`config.mk`:
```
export PLATFORM = ihp-sg13g2
export DESIGN_NAME = menu_controller
export DESIGN_NICKNAME = d
export VERILOG_FILES = /design/src/rtl/menu_controller.sv
export SDC_FILE = /design/constraint.sdc
export NUM_CORES = 1
export LEC_CHECK = 0
export ABC_AREA = 1
export BUFFER_PORTS_ARGS = -buffer_cell sg13g2_buf_4
export CAP_MARGIN = 40
export CORE_UTILIZATION = 60
export CTS_CLUSTER_SIZE = 6
export DETAILED_ROUTE_END_ITERATION = 8
export PLACE_DENSITY = 0.84
export SYNTH_ARGS = -nofsm -noshare
export SYNTH_HDL_FRONTEND = slang
export SYNTH_SLANG_ARGS = --single-unit
```
`constraint.sdc`:
```
create_clock -name clk -period 1.74 [get_ports clk]
set_input_delay 0.348 -clock clk [delete_from_list [all_inputs] [get_ports clk]]
set_output_delay 0.348 -clock clk [all_outputs]
set_load 0.1 [all_outputs]
```
`src/rtl/menu_controller.sv`:
```
// Settings-menu front end: debounces four push-buttons, walks the selected
// field, edits the greenhouse setpoints and keeps a time-of-day clock.
// Every output comes straight from a register.
module menu_controller #(
    parameter int CLK_HZ          = 25000000,
    parameter int DEBOUNCE_CYCLES = 250000,
    parameter int TEMP_MIN        = 40,
    parameter int TEMP_MAX        = 110,
    parameter int TEMP_INIT       = 72,
    parameter int HUM_MIN         = 0,
    parameter int HUM_MAX         = 99,
    parameter int HUM_INIT        = 50,
    parameter int SUNRISE_H_INIT  = 6,
    parameter int SUNRISE_M_INIT  = 30
) (
    input  logic        clk,
    input  logic        rst_n,
    input  logic        btn_up,
    input  logic        btn_down,
    input  logic        btn_left,
    input  logic        btn_right,
    output logic [3:0]  state,
    output logic [11:0] set_temp,
    output logic [7:0]  set_hum,
    output logic [4:0]  time_hours,
    output logic [5:0]  time_minutes,
    output logic [4:0]  sunrise_hours,
    output logic [5:0]  sunrise_minutes,
    output logic        minute_tick
);

    localparam int PW = (CLK_HZ > 1) ? $clog2(CLK_HZ) : 1;
    localparam int DW = $clog2(DEBOUNCE_CYCLES);
    localparam logic [PW-1:0] PRESC_LAST = PW'(CLK_HZ - 1);
    localparam logic [DW-1:0] DEB_LAST   = DW'(DEBOUNCE_CYCLES - 1);
    localparam logic [11:0]   T_MIN      = 12'(TEMP_MIN);
    localparam logic [11:0]   T_MAX      = 12'(TEMP_MAX);
    localparam logic [7:0]    H_MIN      = 8'(HUM_MIN);
    localparam logic [7:0]    H_MAX      = 8'(HUM_MAX);

    // Button bit order: 0 up, 1 down, 2 left, 3 right
    logic [3:0]    btn_raw_s;
    logic [3:0]    sync1_r;
    logic [3:0]    sync2_r;
    logic [3:0]    deb_r;
    logic [3:0]    press_r;
    logic [DW-1:0] cnt_r [4];

    logic [3:0]    state_r,   state_nxt_s;
    logic [11:0]   temp_r,    temp_nxt_s;
    logic [7:0]    hum_r,     hum_nxt_s;
    logic [4:0]    hrs_r,     hrs_nxt_s;
    logic [5:0]    min_r,     min_nxt_s;
    logic [4:0]    sun_h_r,   sun_h_nxt_s;
    logic [5:0]    sun_m_r,   sun_m_nxt_s;
    logic          tick_r,    tick_nxt_s;
    logic [PW-1:0] presc_r,   presc_nxt_s;
    logic [5:0]    sec_r,     sec_nxt_s;

    logic nav_any_s;
    logic edit_s;
    logic edit_up_s;
    logic presc_wrap_s;
    logic rollover_s;

    function automatic logic [4:0] hour_step(input logic [4:0] h, input logic up);
        logic [4:0] r;
        if (up) begin
            r = (h >= 5'd23) ? 5'd0 : h + 5'd1;
        end else begin
            r = (h == 5'd0) ? 5'd23 : h - 5'd1;
        end
        return r;
    endfunction

    function automatic logic [5:0] min_step(input logic [5:0] m, input logic up);
        logic [5:0] r;
        if (up) begin
            r = (m >= 6'd59) ? 6'd0 : m + 6'd1;
        end else begin
            r = (m == 6'd0) ? 6'd59 : m - 6'd1;
        end
        return r;
    endfunction

    function automatic logic [11:0] temp_step(input logic [11:0] t, input logic up);
        logic [11:0] r;
        if (up) begin
            r = (t >= T_MAX) ? T_MAX : t + 12'd1;
        end else begin
            r = (t <= T_MIN) ? T_MIN : t - 12'd1;
        end
        return r;
    endfunction

    function automatic logic [7:0] hum_step(input logic [7:0] v, input logic up);
        logic [7:0] r;
        if (up) begin
            r = (v >= H_MAX) ? H_MAX : v + 8'd1;
        end else begin
            r = (v <= H_MIN) ? H_MIN : v - 8'd1;
        end
        return r;
    endfunction

    assign btn_raw_s = {btn_right, btn_left, btn_down, btn_up};

    // Synchronise raw buttons, debounce by run length, emit one pulse per accepted rise
    always_ff @(posedge clk or negedge rst_n) begin
        if (!rst_n) begin
            sync1_r <= 4'b0000;
            sync2_r <= 4'b0000;
            deb_r   <= 4'b0000;
            press_r <= 4'b0000;
            for (int i = 0; i < 4; i++) begin
                cnt_r[i] <= {DW{1'b0}};
            end
        end else begin
            sync1_r <= btn_raw_s;
            sync2_r <= sync1_r;
            for (int i = 0; i < 4; i++) begin
                if (sync2_r[i] != deb_r[i]) begin
                    if (cnt_r[i] == DEB_LAST) begin
                        deb_r[i]   <= sync2_r[i];
                        cnt_r[i]   <= {DW{1'b0}};
                        press_r[i] <= sync2_r[i];
                    end else begin
                        cnt_r[i]   <= cnt_r[i] + DW'(1);
                        press_r[i] <= 1'b0;
                    end
                end else begin
                    cnt_r[i]   <= {DW{1'b0}};
                    press_r[i] <= 1'b0;
                end
            end
        end
    end

    // Navigation wins over edits; opposing presses cancel
    assign nav_any_s    = press_r[2] | press_r[3];
    assign edit_s       = ~nav_any_s & (press_r[0] ^ press_r[1]);
    assign edit_up_s    = press_r[0];
    assign presc_wrap_s = (presc_r == PRESC_LAST);
    assign rollover_s   = presc_wrap_s && (sec_r == 6'd59);

    // Next selected field, with recovery from unreachable encodings
    always_comb begin
        state_nxt_s = state_r;
        if (state_r > 4'd5) begin
            state_nxt_s = 4'd0;
        end else if (press_r[3] && !press_r[2]) begin
            state_nxt_s = (state_r == 4'd5) ? 4'd0 : state_r + 4'd1;
        end else if (press_r[2] && !press_r[3]) begin
            state_nxt_s = (state_r == 4'd0) ? 4'd5 : state_r - 4'd1;
        end else begin
            state_nxt_s = state_r;
        end
    end

    // Next field values: clock advance first, then an edit overrides its own field
    always_comb begin
        temp_nxt_s  = temp_r;
        hum_nxt_s   = hum_r;
        sun_h_nxt_s = sun_h_r;
        sun_m_nxt_s = sun_m_r;
        hrs_nxt_s   = hrs_r;
        min_nxt_s   = min_r;
        tick_nxt_s  = rollover_s;
        presc_nxt_s = presc_r;
        sec_nxt_s   = sec_r;

        if (presc_wrap_s) begin
            presc_nxt_s = {PW{1'b0}};
            sec_nxt_s   = (sec_r == 6'd59) ? 6'd0 : sec_r + 6'd1;
        end else begin
            presc_nxt_s = presc_r + PW'(1);
            sec_nxt_s   = sec_r;
        end

        if (rollover_s) begin
            min_nxt_s = min_step(min_r, 1'b1);
            hrs_nxt_s = (min_r == 6'd59) ? hour_step(hrs_r, 1'b1) : hrs_r;
        end else begin
            min_nxt_s = min_r;
            hrs_nxt_s = hrs_r;
        end

        if (edit_s) begin
            case (state_r)
                4'd0: temp_nxt_s = temp_step(temp_r, edit_up_s);
                4'd1: hum_nxt_s  = hum_step(hum_r, edit_up_s);
                4'd2: begin
                    // An hour edit swallows a coinciding rollover
                    hrs_nxt_s  = hour_step(hrs_r, edit_up_s);
                    min_nxt_s  = min_r;
                    tick_nxt_s = 1'b0;
                end
                4'd3: begin
                    // Setting minutes restarts the current minute from zero seconds
                    min_nxt_s   = min_step(min_r, edit_up_s);
                    hrs_nxt_s   = hrs_r;
                    tick_nxt_s  = 1'b0;
                    presc_nxt_s = {PW{1'b0}};
                    sec_nxt_s   = 6'd0;
                end
                4'd4: sun_h_nxt_s = hour_step(sun_h_r, edit_up_s);
                4'd5: sun_m_nxt_s = min_step(sun_m_r, edit_up_s);
                default: begin
                    temp_nxt_s = temp_r;
                end
            endcase
        end else begin
            temp_nxt_s = temp_r;
        end
    end

    // Register navigation state, setpoints and time-of-day
    always_ff @(posedge clk or negedge rst_n) begin
        if (!rst_n) begin
            state_r <= 4'd0;
            temp_r  <= 12'(TEMP_INIT);
            hum_r   <= 8'(HUM_INIT);
            hrs_r   <= 5'd0;
            min_r   <= 6'd0;
            sun_h_r <= 5'(SUNRISE_H_INIT);
            sun_m_r <= 6'(SUNRISE_M_INIT);
            tick_r  <= 1'b0;
            presc_r <= {PW{1'b0}};
            sec_r   <= 6'd0;
        end else begin
            state_r <= state_nxt_s;
            temp_r  <= temp_nxt_s;
            hum_r   <= hum_nxt_s;
            hrs_r   <= hrs_nxt_s;
            min_r   <= min_nxt_s;
            sun_h_r <= sun_h_nxt_s;
            sun_m_r <= sun_m_nxt_s;
            tick_r  <= tick_nxt_s;
            presc_r <= presc_nxt_s;
            sec_r   <= sec_nxt_s;
        end
    end

    assign state           = state_r;
    assign set_temp        = temp_r;
    assign set_hum         = hum_r;
    assign time_hours      = hrs_r;
    assign time_minutes    = min_r;
    assign sunrise_hours   = sun_h_r;
    assign sunrise_minutes = sun_m_r;
    assign minute_tick     = tick_r;

endmodule

```
# Word-level counts from Yosys, hierarchy flattened
# Index checks and enable logic that the tools add are counted.
dict set report totals {
  reg_bits 166
  inputBits 6
  out_inout_bits 47
  word_cells 147
}
dict set report op_classes {
  addsub 20
  n_lt_le_gt_ge 9
  n_eq_ne 18
  n_mux 55
  n_bitwise 4
  reduce_logical 20
}
# cell n
set op_table {}
lappend op_table {{2-to-1 mux 18 bit} 8}
lappend op_table {{2-to-1 mux 25 bit} 3}
lappend op_table {{adder 18 x 1 -> 18 bit (second input constant)} 4}
lappend op_table {{equality test 18 bit (second input constant)} 4}
lappend op_table {{2-to-1 mux 6 bit} 12}
lappend op_table {{2-to-1 mux 5 bit} 9}
lappend op_table {{2-to-1 mux 12 bit} 3}
lappend op_table {{adder 25 x 1 -> 25 bit (second input constant)} 1}
lappend op_table {{equality test 25 bit (second input constant)} 1}
lappend op_table {{2-to-1 mux 8 bit} 3}
lappend op_table {{2-to-1 mux 4 bit} 5}
lappend op_table {{adder 6 x 1 -> 6 bit (second input constant)} 3}
lappend op_table {{AND reduction 2 bit} 8}
lappend op_table {{adder 12 x 1 -> 12 bit (second input constant)} 1}
lappend op_table {{equality test 6 bit (second input constant)} 2}
lappend op_table {{>= comparator 12 x 7 -> 1 bit (second input constant)} 1}
lappend op_table {{>= comparator 6 bit (second input constant)} 2}
lappend op_table {{less-or-equal comparator 12 x 6 -> 1 bit (second input constant)} 1}
lappend op_table {{logical NOT 6 bit} 2}
lappend op_table {{one-hot mux 6 bit (2 select lines)} 1}
lappend op_table {{subtractor 12 x 1 -> 12 bit (second input constant)} 1}
lappend op_table {{subtractor 6 x 1 -> 6 bit (second input constant)} 2}
lappend op_table {{adder 5 x 1 -> 5 bit (second input constant)} 2}
lappend op_table {{>= comparator 5 bit (second input constant)} 2}
lappend op_table {{25 further kinds} 45}

# Depth between registers and ports, before layout
# Gate-level depths: netlist of run 1.
dict set report logic_depth {
  ltp_word 6
  mapped_depth 17
}

# Worst setup path before layout of run 1
# OpenSTA, ideal clock, no wires.
dict set report synth_timing {
  path_type {register to register}
  startpoint {register hum_r[1] (netlist: set_hum[1])}
  endpoint {register hum_r[4] (netlist: set_hum[4])}
  setup_ns 0.137
  arrival_ns 1.532
  setup_slack_ns 0.070
  stages_incl_launch_ff 15
  n_path_buf 0
  cell_sequence {dfrbpq_1 -> inv_1 -> nor3_1 -> nand2_1 -> nor2_1 -> inv_1 -> nor2_1 -> inv_1 -> nor2_1 -> inv_1 -> nor2_1 -> nor2_1 -> o21ai_1 -> nand3_1 -> o21ai_1}
}
dict set report synth_between {
  elab_chain_len 3
  elab_cells_between_ends 7
  cone_classes {add/sub: 2; order compare: 2; mux: 3}
}
# element line
set synth_rtl {}
lappend synth_rtl {{start, declared} 51} ;# logic [7:0] hum_r, hum_nxt_s;
lappend synth_rtl {{start signal, assigned} 222} ;# hum_r <= 8'(HUM_INIT);
lappend synth_rtl {{start signal, assigned} 233} ;# hum_r <= hum_nxt_s;
lappend synth_rtl {{subtractor 8 x 1 -> 8 bit (tied with other cells)} 101} ;# r = (v <= H_MIN) ? H_MIN : v - 8'd1;
lappend synth_rtl {{2-to-1 mux 8 bit (on tied branches)} {101, 99}}
lappend synth_rtl {{2-to-1 mux 8 bit (*)} 98} ;# if (up) begin
# Every way passes the cells marked *; elsewhere a longest branch is shown, timed or not.
# A chain may end at the register's enable or synchronous reset.

# Worst setup path after layout of run 1
dict set report layout_timing {
  startpoint {register cnt_r[1] (netlist name)}
  endpoint {register cnt_r[2] (netlist name)}
}
dict set report layout_between {
  elab_chain_len 3
  elab_cells_between_ends 4
  cone_classes {add/sub: 1; eq/ne: 1; mux: 2}
}
# element line
set layout_rtl {}
lappend layout_rtl {{start, declared} 47} ;# logic [DW-1:0] cnt_r [4];
lappend layout_rtl {{start signal, assigned by index} 116} ;# cnt_r[i] <= {DW{1'b0}};
lappend layout_rtl {{start signal, assigned by index} 125} ;# cnt_r[i] <= {DW{1'b0}};
lappend layout_rtl {{start signal, assigned by index} 128} ;# cnt_r[i] <= cnt_r[i] + DW'(1);
lappend layout_rtl {{adder 18 x 1 -> 18 bit or equality test 18 bit (tied branches)} {128, 123}}
lappend layout_rtl {{2-to-1 mux 18 bit (*)} 123} ;# if (cnt_r[i] == DEB_LAST) begin
lappend layout_rtl {{2-to-1 mux 18 bit (*)} 122} ;# if (sync2_r[i] != deb_r[i]) begin
# Marks and branches as above.

==> results of run 1 <==
[sequential cells by signal, indices dropped and copies added (netlist names), 5 cells and up]
register and flops:
sec_r 6, presc_r 25, time_minutes 6, time_hours 5
set_hum 8, cnt_r 72, sunrise_minutes 6, set_temp 12
sunrise_hours 5
[layer usage]
layer / vias to the layer above / global-route usage [%] / routed length [um]
Metal3: 285 / 13.8 / 11100
Metal4: 6 / 0.151 / 1540
Metal2: 3556 / 22.2 / 14900
Metal5: - / 0 / 25
Metal1: 4025 / - / -
[cells by family (layout without fill, tap and decap cells)]
group,count (synthesis),after routing,synth area share (%)
AND/OR/NAND/NOR,556,556,30.9
buffers and inverters,196,408,7.25
flip-flops,165,165,52.4
AO/OA/AOI/OAI,132,132,7.97
XOR/XNOR,14,14,1.32
other,1,1,0.0471
multiplexers,1,1,0.118
[area by class of cell]
class	instances	area, um2
sequential	165	8090
timing repair buffer	176	1660
clock buffer	49	1500
tie	1	7.26
multi-input combinational	703	6350
clock inverter	5	27.2
inverter	178	971
fill	1076	6760
[what timing repair did]
action,in CTS,in global routing
setup endpoints to repair,6,37
setup buffers,1,62
resized for setup,6,36
pin swaps,1,26
[critical path: cells and delay by family, from the launching register on]
family                 cells  cell delay [ns]
buffers and inverters     18             1.29
and+or+nand+nor            3             0.23
DFF                        1             0.22
[final timing paths]
| path | startpoint | to | slack [ns] |
|---|---|---|---|
| min in group asynchronous | rst_n | sync1_r[2]$_DFF_PN0_ | 0.21 |
| max in group asynchronous | rst_n | sec_r[1]$_DFF_PN0_ | 1.01 |
| worst max register to register | cnt_r[1]$_DFF_PN0_ | cnt_r[2]$_DFF_PN0_ | -0.11 |
| worst min register to register | sync1_r[3]$_DFF_PN0_ | sync2_r[3]$_DFF_PN0_ | 0.19 |
| worst min-delay path | btn_up | sync1_r[0]$_DFF_PN0_ | 0.07 |
| worst max-delay path | cnt_r[1]$_DFF_PN0_ | cnt_r[2]$_DFF_PN0_ | -0.11 |
[per-stage QoR]
stage / setup TNS [ns] / instance area, um2 / setup WS (ns) / total power (W)
after floorplan: 0 / 15400 / 0.0702 / 0.00524
after global placement: 0 / 16500 / 0.0992 / 0.00531
after detailed placement: -0.166 / 16500 / -0.0711 / 0.00531
after CTS: -0.000522 / 18000 / -0.000522 / 0.00925
after global routing: -1.37 / 18600 / -0.208 / 0.00945
final: -0.163 / 18600 / -0.106 / 0.00924
[where the power goes]
part           internal, W  switching, W
clock network      0.00273       0.00123
logic            0.0000328     0.0000859
registers          0.00515     0.0000106
[cell usage in the layout (no fill, tap or decap), types with 9 or more instances in the layout]
cell type,netlist,final
nand4_1,22,22
xnor2_1,10,10
nor2b_2,5,11
nand3_1,36,36
inv_1,177,182
nand2_1,101,84
buf_8,0,33
buf_16,0,16
nor4_1,11,10
nor3_2,9,12
a22oi_1,12,12
dfrbpq_1,165,161
a21oi_1,43,42
nor2b_1,15,9
o21ai_1,75,75
nor3_1,117,114
nor2_1,197,191
buf_1,15,120
nand2_2,13,30
buf_4,2,52
==> impl_metrics.tcl, run 1 <==
set metrics [dict create \
    dp_hpwl_mm 18.7 \
    drtIter0Drc 503 \
    taps 0 \
    fmax_mhz 542 \
    yosysTopAreaCell "dfrbpq_1" \
    cts-root-buf "buf_8" \
    setup_ws_ns -0.106 \
    die_area_um2 38100 \
    cts_buffers 49 \
    cts_tree "done" \
    drc_errors 0 \
    slew-limit-headroom_pct 86.1 \
    synth.avg_cell_area_um2 14.5 \
    cp.required_ns 1.99 \
    synth_top_area_share_pct 52.4 \
    synth_common_cells "nor2_1, inv_1, dfrbpq_1, nor3_1, nand2_1" \
    grt_pass1_wl_mm 41.4 \
    outcome "finished with violations" \
    yosysWarnings 1 \
    io_buffers 51 \
    ys_seq_elements 165 \
    path_class "reg2reg" \
    drt_pass1_iterations 5 \
    insertedDiodeCount 0 \
    yosysSeqAreaShare_pct 52.4 \
    cts_sinks 165 \
    period_share_pct 106 \
    fp-row-count 42 \
    synth_nets 1071 \
    violations "fanout limit, setup timing" \
    holdPathStages 1 \
    period_minus_slack_ns 1.85 \
    io_pins 53 \
    synth_cell_type_count 31 \
    post_drt_wl_per_cell_um 21.6 \
    power_density_nw_per_um2 497 \
    path_common_cell "buf_1" \
    core_um2 25400 \
    cts_hold_buf 0 \
    grt_max_degree 17 \
    layout.cells.non_filler 1277 \
    worstMarginPinSlew_ns 0.350 \
    r2r_cells 21 \
    track_usage_pct 8.80 \
    post-route-util_pct 73.4 \
    holdWs_ns 0.0657 \
    synth_most_common_cell "nor2_1" \
    grt-ovfl-total 0 \
    syn_inst 1065 \
    hold_class "in2reg" \
    yosys-top-cells-area "dfrbpq_1, nor2_1, nor3_1, inv_1, nand2_1" \
    cp-end-kind "flop" \
    die_h_um 195 \
    drive_gt1_share_pct 14.0 \
    synth_area_um2 15400 \
    vias 7872 \
    setup_viol 3 \
    cts_buffer_depth 3 \
    via_per_inst 6.16 \
    cp_slowest_stage_delay_ns 0.22 \
    cap_violations 0 \
    vdd_drop_max_v 0.00648 \
    crit_path_start_kind "flop" \
    area_growth_pct 20.8 \
    nNetsFinal 1280 \
    grt_pass1_vias 7230 \
    clk_latency_ns 0.38 \
    arrival_ns 2.09 \
    totalWireLength_mm 27.6 \
    critPathSlowestCell "dfrbpq_1" \
    htreeDepth 5 \
    p_leak_nw 554 \
    start_util_pct 60.7 \
    slew_viol_final 0 \
    antenna_found_initial 0 \
    fanout_violations 1 \
    synth-main-ff-cell "dfrbpq_1" \
    postRouteAntennaNets 0 \
    place_congestion 0.470 \
    clk_pin_slew_ns 0.03 \
    die_w_um 195 \
    clock_skew_ns 0.0210 \
    hold_viol_final 0 \
    cp_max_fo 3 \
    dp.cells 1160 \
    rsz0062_at_grt "true" \
    path_cells "nand2_2, nor2b_2, buf_1, buf_1, buf_1, buf_1, buf_1, buf_1, buf_1, buf_1, buf_1, buf_1, buf_1, buf_1, buf_1, buf_1, buf_1, buf_1, buf_1, buf_1, nor3_1" \
]
(Power assumes the default switching activity.)
==> run 2: changes to the inputs <==
- CORE_ASPECT_RATIO: default -> 1.75
==> impl_metrics.tcl, run 2 (synthesized netlist as in run 1, its figures left out) <==
set metrics [dict create \
    outcome "finished with violations" \
    violations "fanout limit" \
    die_w_um 156 \
    layout.cells.non_filler 1281 \
    period_share_pct 100 \
    area_growth_pct 21.0 \
    place_area_um2 16500 \
    grt_pass1_vias 7199 \
    p_leak_nw 523 \
    drive_gt1_share_pct 14.1 \
    cp.required_ns 1.98 \
    slew-limit-headroom_pct 86.7 \
    period_minus_slack_ns 1.74 \
    largest_reg_flops 72 \
    vias 7804 \
    grt_pass1_wl_mm 43.0 \
    hold_class "in2reg" \
    cts_tree "done" \
    cp_max_fo 2 \
    clk_latency_ns 0.37 \
    taps 0 \
    post_drt_wl_per_cell_um 21.1 \
    slew_viol_final 0 \
    hold_start "btn_right" \
    totalWireLength_mm 27.0 \
    cts_buffer_depth 3 \
    drtIter0Drc 453 \
    p_sw_share_pct 14.3 \
    dp_hpwl_mm 19.0 \
    top_register "cnt_r" \
    drt_pass1_iterations 5 \
    fp-row-count 55 \
    io_pins 53 \
    cp-startpoint "cnt_r[19]$_DFF_PN0_" \
    start_util_pct 61.5 \
    worstMarginPinSlew_ns 0.334 \
    clk_pin_slew_ns 0.03 \
    die_h_um 247 \
    r2r_start "cnt_r[19]$_DFF_PN0_" \
    dp.cells 1169 \
    p_sw_w 0.00132 \
    p_comb_share_pct 1.3 \
    clock_skew_ns 0.0113 \
    postRouteAntennaNets 0 \
    grt-ovfl-total 0 \
    design_area_um2 18600 \
    fanout_violations 1 \
    cap_violations 0 \
    setup_viol 0 \
    cp-end-kind "flop" \
    nNetsFinal 1284 \
    register_area_um2 8090 \
    seqPwrFrac_pct 55.9 \
    grt_max_degree 17 \
    hold_viol_final 0 \
    cts_buffers 49 \
    intPower_w 0.00792 \
    die_area_um2 38600 \
    multi_input_area_um2 6360 \
    layout_common_cells "nor2_1, inv_1, dfrbpq_1" \
    antenna_found_initial 0 \
    layout_commonest_cell "nor2_1" \
    io_buffers 51 \
    fillers 1091 \
    vdd_drop_max_v 0.00833 \
    cts_hold_buf 0 \
    place_congestion 0.459 \
    rsz0062_at_grt "true" \
    core_um2 25000 \
    cts_sinks 165 \
    htreeDepth 5 \
    drc_errors 0 \
    path_class "reg2reg" \
    crit_path_start_kind "flop" \
    tns_ns 0 \
    cts-root-buf "buf_8" \
    arrival_ns 1.98 \
    holdWs_ns 0.0673 \
    track_usage_pct 9.16 \
    fmax_mhz 575 \
    via_per_inst 6.09 \
    power_density_nw_per_um2 495 \
    insertedDiodeCount 0 \
    clock_power_share_pct 42.8 \
]
-- run 2: changes by cell type in the layout (fill, tap and decap cells not counted), sizes merged --
cell / before / now
buf: 225 / 229
-- run 2: path summary, 6_finish.rpt --
kind | to | slack (ns) | depth (start not counted)
hold / removal | sync1_r[3]$_DFF_PN0_ | 0.07 | 1
hold reg to reg | sync2_r[3]$_DFF_PN0_ | 0.19 | 0
setup / recovery | cnt_r[21]$_DFF_PN0_ | 0.0005 | 21
max in group asynchronous | time_hours[2]$_DFFE_PN0P_ | 0.99 | 3
setup reg to reg | cnt_r[21]$_DFF_PN0_ | 0.0005 | 21
min in group asynchronous | cnt_r[43]$_DFF_PN0_ | 0.32 | 2
-- run 2: through the flow --
stage	utilization, %	power (W)	setup WS (ns)
2_1_floorplan	-	0.00524	0.0702
3_3_place_gp	66.0	0.00531	0.0886
3_5_place_dp	66.0	0.00531	-0.0259
4_1_cts	72.2	0.00926	0.00514
5_1_grt	74.4	0.00943	-0.152
6_report	74.4	0.00923	0.000459
-- run 2: routing by layer --
| metal | global-route usage (%) | wire length (um) | up-vias |
|---|---|---|---|
| Metal5 | 0 | 0 | - |
| Metal1 | - | - | 4031 |
| Metal2 | 25.9 | 15900 | 3507 |
| Metal4 | 0.137 | 1200 | 0 |
| Metal3 | 12.0 | 9820 | 266 |
-- run 2: critical path, stage by stage (launching register included) --
cell and delay (ns):
dfrbpq_1 0.19, nand2_2 0.06, nor2b_2 0.07, buf_1 0.09, buf_1 0.06, buf_1 0.06, buf_1 0.07, buf_1 0.07
buf_1 0.07, buf_1 0.06, buf_1 0.07, buf_1 0.07, buf_1 0.06, buf_1 0.06, buf_1 0.07, buf_1 0.07
buf_1 0.06, buf_1 0.06, buf_1 0.08, buf_1 0.08, nor2_1 0.05, nor3_2 0.09
-- run 2: final cells by class --
cell class | count | share of cell area [%]
clock buffer | 49 | 8.07
multi-input combinational | 703 | 34.1
clock inverter | 5 | 0.146
tie | 1 | 0.0389
timing repair buffer | 180 | 9.05
sequential | 165 | 43.4
inverter | 178 | 5.21
-- run 2: repair_timing --
action | in CTS | in global routing
endpoints found under the setup margin | 3 | 36
setup buffers | 1 | 57
hold endpoints to repair | 0 | 0
pin swaps | 1 | 33
gates resized for setup | 3 | 41
-- run 2: power groups by stage --
stage               Combinational [W]  Sequential [W]  Clock [W]
finish                       0.000117         0.00516    0.00395
floorplan                   0.0000341         0.00520          0
detailed placement           0.000112         0.00520          0
CTS                          0.000113         0.00516    0.00399
global placement             0.000110         0.00520          0
global route                 0.000130         0.00516    0.00414
==> run 3: changes to the inputs <==
- MAX_ROUTING_LAYER: default -> Metal4
==> impl_metrics.tcl, run 3 (synthesized netlist as in run 1, its figures left out) <==
set metrics [dict create \
    cap_violations 0 \
    clk_latency_ns 0.37 \
    die_h_um 247 \
    top_register "cnt_r" \
    violations "fanout limit" \
    path_class "reg2reg" \
    period_minus_slack_ns 1.74 \
    htreeDepth 5 \
    worstMarginPinSlew_ns 0.336 \
    cp_max_fo 2 \
    top_layer "Metal4" \
    largest_reg_flops 72 \
    hold_viol_final 0 \
    clk_pin_slew_ns 0.03 \
    p_leak_nw 523 \
    arrival_ns 1.98 \
    totalWireLength_mm 27.0 \
    cp.required_ns 1.98 \
    antenna_found_initial 0 \
    dp_hpwl_mm 19.0 \
    grt_max_degree 17 \
    post-route-util_pct 74.4 \
    period_share_pct 100 \
    vdd_drop_max_v 0.00835 \
    outcome "finished with violations" \
    cp-end-kind "flop" \
    nNetsFinal 1284 \
    power_density_nw_per_um2 495 \
    wl_metal2_mm 16.0 \
    design_area_um2 18600 \
    post_drt_wl_per_cell_um 21.1 \
    layout.cells.non_filler 1281 \
    place_congestion 0.564 \
    dp_slack_ns -0.0259 \
    grt_pass1_vias 7259 \
    drt_pass1_iterations 5 \
    insertedDiodeCount 0 \
    holdWs_ns 0.0672 \
    taps 0 \
    cts_buffers 49 \
    multi_input_area_um2 6360 \
    fmax_mhz 575 \
    setup_ws_ns 0.000365 \
    vias 7809 \
    track_usage_pct 12.6 \
    layout_common_cells "nor2_1, inv_1, dfrbpq_1" \
    die_area_um2 38600 \
    slew-limit-headroom_pct 86.6 \
    postRouteAntennaNets 0 \
    drtIter0Drc 483 \
    area_growth_pct 20.9 \
    io_buffers 51 \
    grt_pass1_wl_mm 43.0 \
    drive_gt1_share_pct 14.0 \
    layout_commonest_cell "nor2_1" \
    place_area_um2 16500 \
    cts_tree "done" \
    drc_errors 0 \
    core_um2 25000 \
    clock_skew_ns 0.0109 \
    fillers 1092 \
    dp.cells 1169 \
    slew_viol_final 0 \
    fanout_violations 1 \
    start_util_pct 61.5 \
    wl_metal3_mm 9.84 \
    die_w_um 156 \
    cts_buffer_depth 3 \
    io_pins 53 \
    crit_path_start_kind "flop" \
    setup_viol 0 \
    register_area_um2 8090 \
    hold_class "in2reg" \
    via_per_inst 6.10 \
    cts-root-buf "buf_8" \
    rsz0062_at_grt "true" \
    wl_metal4_mm 1.25 \
    cts_sinks 165 \
    grt-ovfl-total 0 \
    fp-row-count 55 \
]
==> run 3: cell count changes in the layout (fill, tap and decap cells not counted) <==
cell     before  now
nand2_2      34   33
nand2_1      80   81
==> run 3: power breakdown <==
group | switching [W] | internal, W | total [W]
logic | 0.0000845 | 0.0000323 | 0.000117
registers | 0.00000994 | 0.00515 | 0.00516
clock network | 0.00122 | 0.00273 | 0.00395
==> run 3: metal layers <==
metal / vias to the layer above / global-route usage (%)
Metal5: - / -
Metal4: 0 / 0.137
Metal3: 269 / 12.0
Metal2: 3503 / 25.8
Metal1: 4037 / -
==> run 3: through the flow <==
stage,power (W),TNS (ns)
after floorplan,0.00524,0
final,0.00923,0
after global placement,0.00531,0
after detailed placement,0.00531,-0.0259
after global routing,0.00943,-1.07
after CTS,0.00926,0
==> run 3: final cells by class <==
cell class / count / area share [%]
tie: 1 / 0.0389
timing repair buffer: 180 / 9.05
clock inverter: 5 / 0.146
sequential: 165 / 43.4
inverter: 178 / 5.21
multi-input combinational: 703 / 34.1
clock buffer: 49 / 8.07
==> run 3: worst paths after layout <==
path                                       from                   endpoint  slack [ns]  cells past startpoint
setup / recovery            cnt_r[19]$_DFF_PN0_        cnt_r[21]$_DFF_PN0_      0.0004                     21
hold / removal                        btn_right       sync1_r[3]$_DFF_PN0_        0.07                      1
setup reg to reg            cnt_r[19]$_DFF_PN0_        cnt_r[21]$_DFF_PN0_      0.0004                     21
hold reg to reg            sync1_r[2]$_DFF_PN0_       sync2_r[2]$_DFF_PN0_        0.19                      0
max in group asynchronous                 rst_n  time_hours[2]$_DFFE_PN0P_        0.99                      3
min in group asynchronous                 rst_n        cnt_r[43]$_DFF_PN0_        0.32                      2
==> run 3: worst max-delay path, cell delays in order, from the launching register on <==
cell and delay, ns:
dfrbpq_1 0.19, nand2_2 0.06, nor2b_2 0.07, buf_1 0.09, buf_1 0.06, buf_1 0.06, buf_1 0.07, buf_1 0.07
buf_1 0.07, buf_1 0.06, buf_1 0.07, buf_1 0.07, buf_1 0.06, buf_1 0.06, buf_1 0.07, buf_1 0.07
buf_1 0.06, buf_1 0.06, buf_1 0.08, buf_1 0.08, nor2_1 0.05, nor3_2 0.09
==> run 3: timing repair <==
| action | CTS | global route |
|---|---|---|
| setup buffers | 1 | 57 |
| gates cloned | 0 | 0 |
| pin swaps | 1 | 32 |
| hold buffers | 0 | 0 |
| gates resized for setup | 3 | 40 |
| endpoints found under the setup margin | 3 | 36 |
